[config.mk]
export PLATFORM = asap7
export DESIGN_NAME = uart_receiver_flat
export DESIGN_NICKNAME = d
export VERILOG_FILES = /design/src/rtl/uart_pkg.sv /design/src/rtl/uart_receiver_if.sv /design/src/rtl/uart_rx_sync.sv /design/src/rtl/uart_receiver.sv /design/src/flat_wrapper.sv
export SDC_FILE = /design/constraint.sdc
export NUM_CORES = 1
export LEC_CHECK = 0
export BUFFER_PORTS_ARGS = -buffer_cell BUFx4_ASAP7_75t_R
export CORE_MARGIN = 1
export CORE_UTILIZATION = 60
export CORNER = TC
export DETAILED_ROUTE_END_ITERATION = 8
export GPL_ROUTABILITY_DRIVEN = 0
export PLACE_DENSITY = 0.8
export SLEW_MARGIN = 20
export SYNTH_ARGS = -nofsm -noshare
export SYNTH_HDL_FRONTEND = slang
export SYNTH_HIERARCHICAL = 1
export SYNTH_MINIMUM_KEEP_SIZE = 0
export SYNTH_SLANG_ARGS = --single-unit
[constraint.sdc]
# times in ps, capacitances in fF
create_clock -name clk -period 415 [get_ports clk]
set_input_delay 20.75 -clock clk [delete_from_list [all_inputs] [get_ports clk]]
set_output_delay 20.75 -clock clk [all_outputs]
set_load 3 [all_outputs]
[src/rtl/uart_pkg.sv]
// Shared UART definitions: receiver state encoding, frame width and default baud timing.
package uart_pkg;

   localparam int unsigned DATA_BITS             = 8;
   localparam int unsigned CYCLES_PER_SAMPLE_DEF = 10416;
   localparam int unsigned CNT_W                 = 16;
   localparam int unsigned BIT_IDX_W             = 3;
   localparam int unsigned STATE_W               = 3;

   typedef enum logic [STATE_W-1:0] {
      IDLE   = 3'd0,
      START  = 3'd1,
      DATA   = 3'd2,
      PARITY = 3'd3,
      STOP   = 3'd4,
      BREAK  = 3'd5
   } rx_state_e;

endpackage

[src/rtl/uart_receiver_if.sv]
// Receiver output bundle; o_parity_error exists only when UART_RX_PARITY_EN is defined.
interface uart_receiver_if;

   logic [uart_pkg::DATA_BITS-1:0] o_data;
   logic                           o_valid;
   logic                           o_frame_error;
   logic                           o_busy;
`ifdef UART_RX_PARITY_EN
   logic                           o_parity_error;

   modport master (output o_data, output o_valid, output o_frame_error,
                   output o_busy, output o_parity_error);
   modport slave  (input  o_data, input  o_valid, input  o_frame_error,
                   input  o_busy, input  o_parity_error);
`else
   modport master (output o_data, output o_valid, output o_frame_error,
                   output o_busy);
   modport slave  (input  o_data, input  o_valid, input  o_frame_error,
                   input  o_busy);
`endif

endinterface

[src/rtl/uart_rx_sync.sv]
// Two-flop synchroniser for the asynchronous rx pin; resets to the idle (high) level.
module uart_rx_sync (
   input  logic clk,
   input  logic r_reset,
   input  logic i_async,
   output logic o_sync
);

   logic meta_q;

   always_ff @(posedge clk) begin
      if (r_reset) begin
         meta_q <= 1'b1;
         o_sync <= 1'b1;
      end else begin
         meta_q <= i_async;
         o_sync <= meta_q;
      end
   end

endmodule

[src/rtl/uart_receiver.sv]
// 8N1 UART receiver with mid-bit sampling and framing-error detection.
// Define UART_RX_PARITY_EN for 8E1 framing with an o_parity_error pulse.
module uart_receiver
   import uart_pkg::*;
#(
   parameter int unsigned CYCLES_PER_SAMPLE = CYCLES_PER_SAMPLE_DEF
) (
   input  logic            clk,
   input  logic            r_reset,
   input  logic            i_rx,
   uart_receiver_if.master rx_if
);

   localparam int unsigned HALF_SAMPLE = CYCLES_PER_SAMPLE / 2;

   localparam logic [CNT_W-1:0]     CNT_BIT_LAST  = CNT_W'(CYCLES_PER_SAMPLE - 1);
   localparam logic [CNT_W-1:0]     CNT_HALF_LAST = CNT_W'(HALF_SAMPLE - 1);
   localparam logic [BIT_IDX_W-1:0] BIT_IDX_LAST  = BIT_IDX_W'(DATA_BITS - 1);

   localparam logic [STATE_W-1:0] ST_IDLE   = STATE_W'(IDLE);
   localparam logic [STATE_W-1:0] ST_START  = STATE_W'(START);
   localparam logic [STATE_W-1:0] ST_DATA   = STATE_W'(DATA);
   localparam logic [STATE_W-1:0] ST_STOP   = STATE_W'(STOP);
   localparam logic [STATE_W-1:0] ST_BREAK  = STATE_W'(BREAK);
`ifdef UART_RX_PARITY_EN
   localparam logic [STATE_W-1:0] ST_PARITY = STATE_W'(PARITY);
`endif

   logic                 rx_s;
   logic [STATE_W-1:0]   state_q,   state_d;
   logic [CNT_W-1:0]     cnt_q,     cnt_d;
   logic [BIT_IDX_W-1:0] bit_idx_q, bit_idx_d;
   logic [DATA_BITS-1:0] shift_q,   shift_d;
   logic [DATA_BITS-1:0] data_q,    data_d;
   logic                 valid_q,   valid_d;
   logic                 ferr_q,    ferr_d;
   logic                 busy_q,    busy_d;
   logic                 bit_done;
   logic                 parity_bad;
`ifdef UART_RX_PARITY_EN
   logic                 par_q,     par_d;
   logic                 perr_q,    perr_d;
`endif

   uart_rx_sync u_sync (
      .clk     (clk),
      .r_reset (r_reset),
      .i_async (i_rx),
      .o_sync  (rx_s)
   );

   // Register stage for state, datapath and all outputs
   always_ff @(posedge clk) begin
      if (r_reset) begin
         state_q   <= ST_IDLE;
         cnt_q     <= '0;
         bit_idx_q <= '0;
         shift_q   <= '0;
         data_q    <= '0;
         valid_q   <= 1'b0;
         ferr_q    <= 1'b0;
         busy_q    <= 1'b0;
`ifdef UART_RX_PARITY_EN
         par_q     <= 1'b0;
         perr_q    <= 1'b0;
`endif
      end else begin
         state_q   <= state_d;
         cnt_q     <= cnt_d;
         bit_idx_q <= bit_idx_d;
         shift_q   <= shift_d;
         data_q    <= data_d;
         valid_q   <= valid_d;
         ferr_q    <= ferr_d;
         busy_q    <= busy_d;
`ifdef UART_RX_PARITY_EN
         par_q     <= par_d;
         perr_q    <= perr_d;
`endif
      end
   end

   // Even parity over data plus parity bit must come out zero
`ifdef UART_RX_PARITY_EN
   assign parity_bad = ^{shift_q, par_q};
`else
   assign parity_bad = 1'b0;
`endif

   assign bit_done = (cnt_q == CNT_BIT_LAST);

   // Next-state and datapath; pulses default low so they last one cycle
   always_comb begin
      state_d   = state_q;
      cnt_d     = cnt_q;
      bit_idx_d = bit_idx_q;
      shift_d   = shift_q;
      data_d    = data_q;
      valid_d   = 1'b0;
      ferr_d    = 1'b0;
`ifdef UART_RX_PARITY_EN
      par_d     = par_q;
      perr_d    = 1'b0;
`endif

      case (state_q)
         ST_IDLE: begin
            if (!rx_s) begin
               state_d = ST_START;
               cnt_d   = '0;
            end
         end
         ST_START: begin
            if (cnt_q == CNT_HALF_LAST) begin
               cnt_d     = '0;
               bit_idx_d = '0;
               state_d   = rx_s ? ST_IDLE : ST_DATA;
            end else begin
               cnt_d = cnt_q + CNT_W'(1);
            end
         end
         ST_DATA: begin
            if (bit_done) begin
               cnt_d              = '0;
               shift_d[bit_idx_q] = rx_s;
               bit_idx_d          = bit_idx_q + BIT_IDX_W'(1);
               if (bit_idx_q == BIT_IDX_LAST) begin
`ifdef UART_RX_PARITY_EN
                  state_d = ST_PARITY;
`else
                  state_d = ST_STOP;
`endif
               end
            end else begin
               cnt_d = cnt_q + CNT_W'(1);
            end
         end
`ifdef UART_RX_PARITY_EN
         ST_PARITY: begin
            if (bit_done) begin
               cnt_d   = '0;
               par_d   = rx_s;
               state_d = ST_STOP;
            end else begin
               cnt_d = cnt_q + CNT_W'(1);
            end
         end
`endif
         ST_STOP: begin
            if (bit_done) begin
               cnt_d = '0;
`ifdef UART_RX_PARITY_EN
               perr_d = parity_bad;
`endif
               if (rx_s) begin
                  state_d = ST_IDLE;
                  if (!parity_bad) begin
                     valid_d = 1'b1;
                     data_d  = shift_q;
                  end
               end else begin
                  // Held-low line must not be decoded as a stream of 0x00 frames
                  ferr_d  = 1'b1;
                  state_d = ST_BREAK;
               end
            end else begin
               cnt_d = cnt_q + CNT_W'(1);
            end
         end
         ST_BREAK: begin
            if (rx_s) state_d = ST_IDLE;
         end
         default: begin
            state_d = ST_IDLE;
            cnt_d   = '0;
         end
      endcase

      busy_d = (state_d != ST_IDLE);
   end

   assign rx_if.o_data        = data_q;
   assign rx_if.o_valid       = valid_q;
   assign rx_if.o_frame_error = ferr_q;
   assign rx_if.o_busy        = busy_q;
`ifdef UART_RX_PARITY_EN
   assign rx_if.o_parity_error = perr_q;
`endif

endmodule

[src/flat_wrapper.sv]
// flat-port wrapper written by rule: the top's interface ports become plain ports
module uart_receiver_flat import uart_pkg::*;
#(
   parameter int unsigned CYCLES_PER_SAMPLE = CYCLES_PER_SAMPLE_DEF
)
  (clk, r_reset, i_rx, rx_if_o_data, rx_if_o_valid, rx_if_o_frame_error, rx_if_o_busy);
  uart_receiver_if rx_if_i ();
  input  logic clk;
  input  logic r_reset;
  input  logic i_rx;
  output wire logic [$bits(rx_if_i.o_data)-1:0] rx_if_o_data;
  output wire logic [$bits(rx_if_i.o_valid)-1:0] rx_if_o_valid;
  output wire logic [$bits(rx_if_i.o_frame_error)-1:0] rx_if_o_frame_error;
  output wire logic [$bits(rx_if_i.o_busy)-1:0] rx_if_o_busy;
  assign rx_if_o_data = rx_if_i.o_data;
  assign rx_if_o_valid = rx_if_i.o_valid;
  assign rx_if_o_frame_error = rx_if_i.o_frame_error;
  assign rx_if_o_busy = rx_if_i.o_busy;
  uart_receiver #(.CYCLES_PER_SAMPLE(CYCLES_PER_SAMPLE)) u_core (.clk(clk), .r_reset(r_reset), .i_rx(i_rx), .rx_if(rx_if_i));
endmodule
==> results.py <==
metrics = {
    "status": {
        "outcome": "complete, no violations",
    },
    "worst_setup_path": {
        "critPathMaxFanout": 8,
        "r2r_slack_ps": 38,
        "reg2reg_depth": 6,
        "critPathLaunchType": "flop",
        "worstReg2RegStart": "u_core/cnt_q[0]$_SDFFE_PP0P_",
        "crit_arrival_ps": 419,
        "required_ps": 457,
        "r2r-end": "u_core/cnt_q[15]$_SDFFE_PP0P_",
        "critPathKind": "flop to flop",
        "critPathCaptureType": "flop",
    },
    "synth": {
        "synthFlopType": "DFFHQNx1",
        "synthesis.area_um2": 29.9,
        "synth_simple_gate_area_share_pct": 31.1,
        "yosysMostFrequentCell": "DFFHQNx1",
        "synth_cells": 229,
        "yosys_warnings": 34,
        "synth_comb_area_leader": "simple AND/OR/NAND/NOR gates",
        "syn_avg_cell_area_um2": 0.131,
        "yosysSeqAreaShare_pct": 41.9,
        "synth_compound_area_share_pct": 15.5,
        "synth_nets": 232,
        "synth_cell_types": 35,
        "synth_commonest_cells": "DFFHQNx1 (43), INVx1 (29), AND3x1 (23)",
        "synthAdderAreaFrac_pct": 0,
        "synth_top_area_cell": "DFFHQNx1",
        "ys_ff_latch": 43,
        "synth_xor_area_share_pct": 3.80,
        "async_flop_share_pct": 0,
        "yosys.area.top_type_share_pct": 41.9,
        "yosys-top-cells-area": "DFFHQNx1 (42%), AND3x1 (6.7%), OA211x2 (6.2%), NAND2x1 (5.0%), INVx1 (4.2%)",
    },
    "cells_and_area": {
        "fin_nets": 245,
        "fillCellCount": 261,
        "diodes": 0,
        "area_growth_syn_to_layout_pct": 9.59,
        "stdcell_count": 292,
        "drive_gt1_share_pct": 29.8,
        "fin_area_um2": 32.8,
    },
    "timing": {
        "fin_ws_ps": 38.0,
        "drv_slew": 0,
        "clock_skew_ps": 5.51,
        "setup_viol_count_final": 0,
        "rsz0062_at_grt": "no",
        "min_period_ps": 377,
        "worstMarginPinSlew_ps": 117,
        "fmax_ghz": 2.65,
        "setup-tns-final_ps": 0,
        "hold_viol": 0,
        "finalCritPeriodShare_pct": 90.8,
        "maxSlewHeadroom_pct": 63.5,
    },
    "die": {
        "core_um2": 47.4,
        "die_w_um": 9.06,
        "initial_core_util_pct": 63.2,
        "dieArea_um2": 82.2,
        "die_h_um": 9.06,
        "rows": 25,
        "io_pins": 14,
    },
    "clocking": {
        "clock_path_buffers": 2,
        "postCtsSetupBuffers": 0,
        "cts_tree": "done",
        "clk_latency_ps": 54,
        "cts_max_level": 2,
        "clk_pin_slew_worst_paths_ps": 38,
        "cts.sinks": 43,
        "cts_root_buf": "BUFx2",
        "cts_made_buffers": 5,
    },
    "global_routing": {
        "grt_max_degree": 21,
        "grt_pass1_vias": 1764,
        "grt_first_pass_wirelength_um": 739,
        "grt_overflow_total": 0,
        "grtUsageTotal_pct": 7.17,
    },
    "worst_hold_path": {
        "whs_endpoint": "u_core/u_sync/meta_q$_SDFF_PP1_",
        "hold_path_startpoint": "i_rx",
        "hold_path_class": "primary input to flop",
        "whs_path_depth": 3,
    },
    "place": {
        "dp_hpwl_um": 319,
        "port_buffers": 13,
        "placed_cells": 281,
        "dpl_worst_slack_ps": 43.5,
        "placed_cell_area_um2": 31.8,
    },
    "power": {
        "powerDensity_nw_per_um2": 6020,
        "leakage_nw": 31.2,
        "max-vdd-ir-drop_uv": 1370,
    },
    "detailed_routing": {
        "wl_m3_um": 205,
        "dr.pass1.iters": 3,
        "finalWirelength_um": 436,
        "drt_iter0_drc": 45,
        "wirelength_m2_um": 186,
        "route.m4.wl_um": 36,
        "drc": 0,
        "vias": 1976,
        "drtAntennaViolNets": 0,
        "post_drt_wl_per_cell_um": 1.49,
        "avgViaCountPerCell": 6.77,
    },
    "flow_run": {
        "cap_violations": 0,
    },
}
per-stage QoR:
step	hold slack, ps	util, %	total power [mW]
after global placement	48.7	67.2	0.138
after CTS	0.136	69.1	0.198
after floorplan	20.6	-	0.137
final	10.9	69.3	0.198
after global routing	6.69	69.3	0.202
after detailed placement	48.6	67.2	0.138
routing by layer:
metal / global-route usage [%] / vias to the layer above / part of all wire, %
M6: 0 / 0 / 0
M3: 13.6 / 86 / 47
M4: 2.79 / 8 / 8.3
M1: - / 812 / -
M5: 2.27 / 0 / 1.6
M2: 16.3 / 1070 / 43
M7: 0 / - / 0
how the worst max path moves through the flow:
stage,start,end,cells past startpoint
2_1_floorplan,u_core/cnt_q[0]$_SDFFE_PP0P_,u_core/cnt_q[15]$_SDFFE_PP0P_,7
3_3_place_gp,u_core/cnt_q[0]$_SDFFE_PP0P_,u_core/cnt_q[15]$_SDFFE_PP0P_,6
3_5_place_dp,u_core/cnt_q[0]$_SDFFE_PP0P_,u_core/cnt_q[15]$_SDFFE_PP0P_,6
4_1_cts,u_core/cnt_q[0]$_SDFFE_PP0P_,u_core/cnt_q[15]$_SDFFE_PP0P_,6
5_1_grt,u_core/cnt_q[0]$_SDFFE_PP0P_,u_core/cnt_q[15]$_SDFFE_PP0P_,6
6_report,u_core/cnt_q[0]$_SDFFE_PP0P_,u_core/cnt_q[15]$_SDFFE_PP0P_,6
logic make-up (layout without fill, tap and decap cells):
group,after synthesis,in the layout
AND/OR/NAND/NOR,97,97
AO/OA/AOI/OAI,40,40
XOR/XNOR,7,7
flip-flops,43,43
buffers and inverters,42,55
sequential cells by signal, summed over array words and instances (netlist names):
register and flops:
u_core/bit_idx_q 3, u_core/cnt_q 16, u_core/u_sync/meta_q 1, u_core/state_q 3, u_core/rx_if.o_data 8, u_core/u_sync/o_sync 1, u_core/rx_if.o_busy 1, u_core/rx_if.o_valid 1
u_core/rx_if.o_frame_error 1, u_core/shift_q 8
power by group:
| group | switching [mW] | internal, mW | total [mW] |
|---|---|---|---|
| registers | 0.00112 | 0.123 | 0.124 |
| logic | 0.00544 | 0.00411 | 0.00957 |
| clock network | 0.0375 | 0.0268 | 0.0642 |
worst max-delay path: stages (launching register included):
cell      delay (ps)
DFFHQNx1          78
OR3x2             53
OR4x2             54
OR5x1             76
OR4x1             48
XOR2x2            34
AND2x2            19
cell usage in the layout (no fill, tap or decap), types with 2 or more instances in the layout:
cell type	Yosys	layout
AND2x2	9	9
AND3x1	23	23
AND4x1	7	7
AND5x1	2	2
AO21x1	3	3
AOI21x1	3	3
BUFx2	9	9
BUFx4	0	13
DFFHQNx1	43	43
INVx1	29	29
NAND2x1	17	17
NOR2x1	8	8
NOR3x1	2	2
OA211x2	16	16
OA21x2	7	7
OAI21x1	7	7
OR2x2	2	2
OR3x1	11	11
OR4x1	6	6
OR5x1	4	4
XOR2x2	5	5
what timing repair did:
item / CTS / global route
endpoints found under the hold margin: 6 / 3
hold buffers: 3 / 1
gates resized for setup: 0 / 0
area by class of cell:
cell class / count / area [µm²] / share of cell area (%)
inverter: 30 / 1.33 / 4.04
sequential: 43 / 12.5 / 38.2
tap: 50 / 1.46 / 4.44
multi-input combinational: 144 / 15.1 / 46.0
clock buffer: 7 / 0.685 / 2.09
timing repair buffer: 18 / 1.71 / 5.20
(Power assumes the default switching activity.)
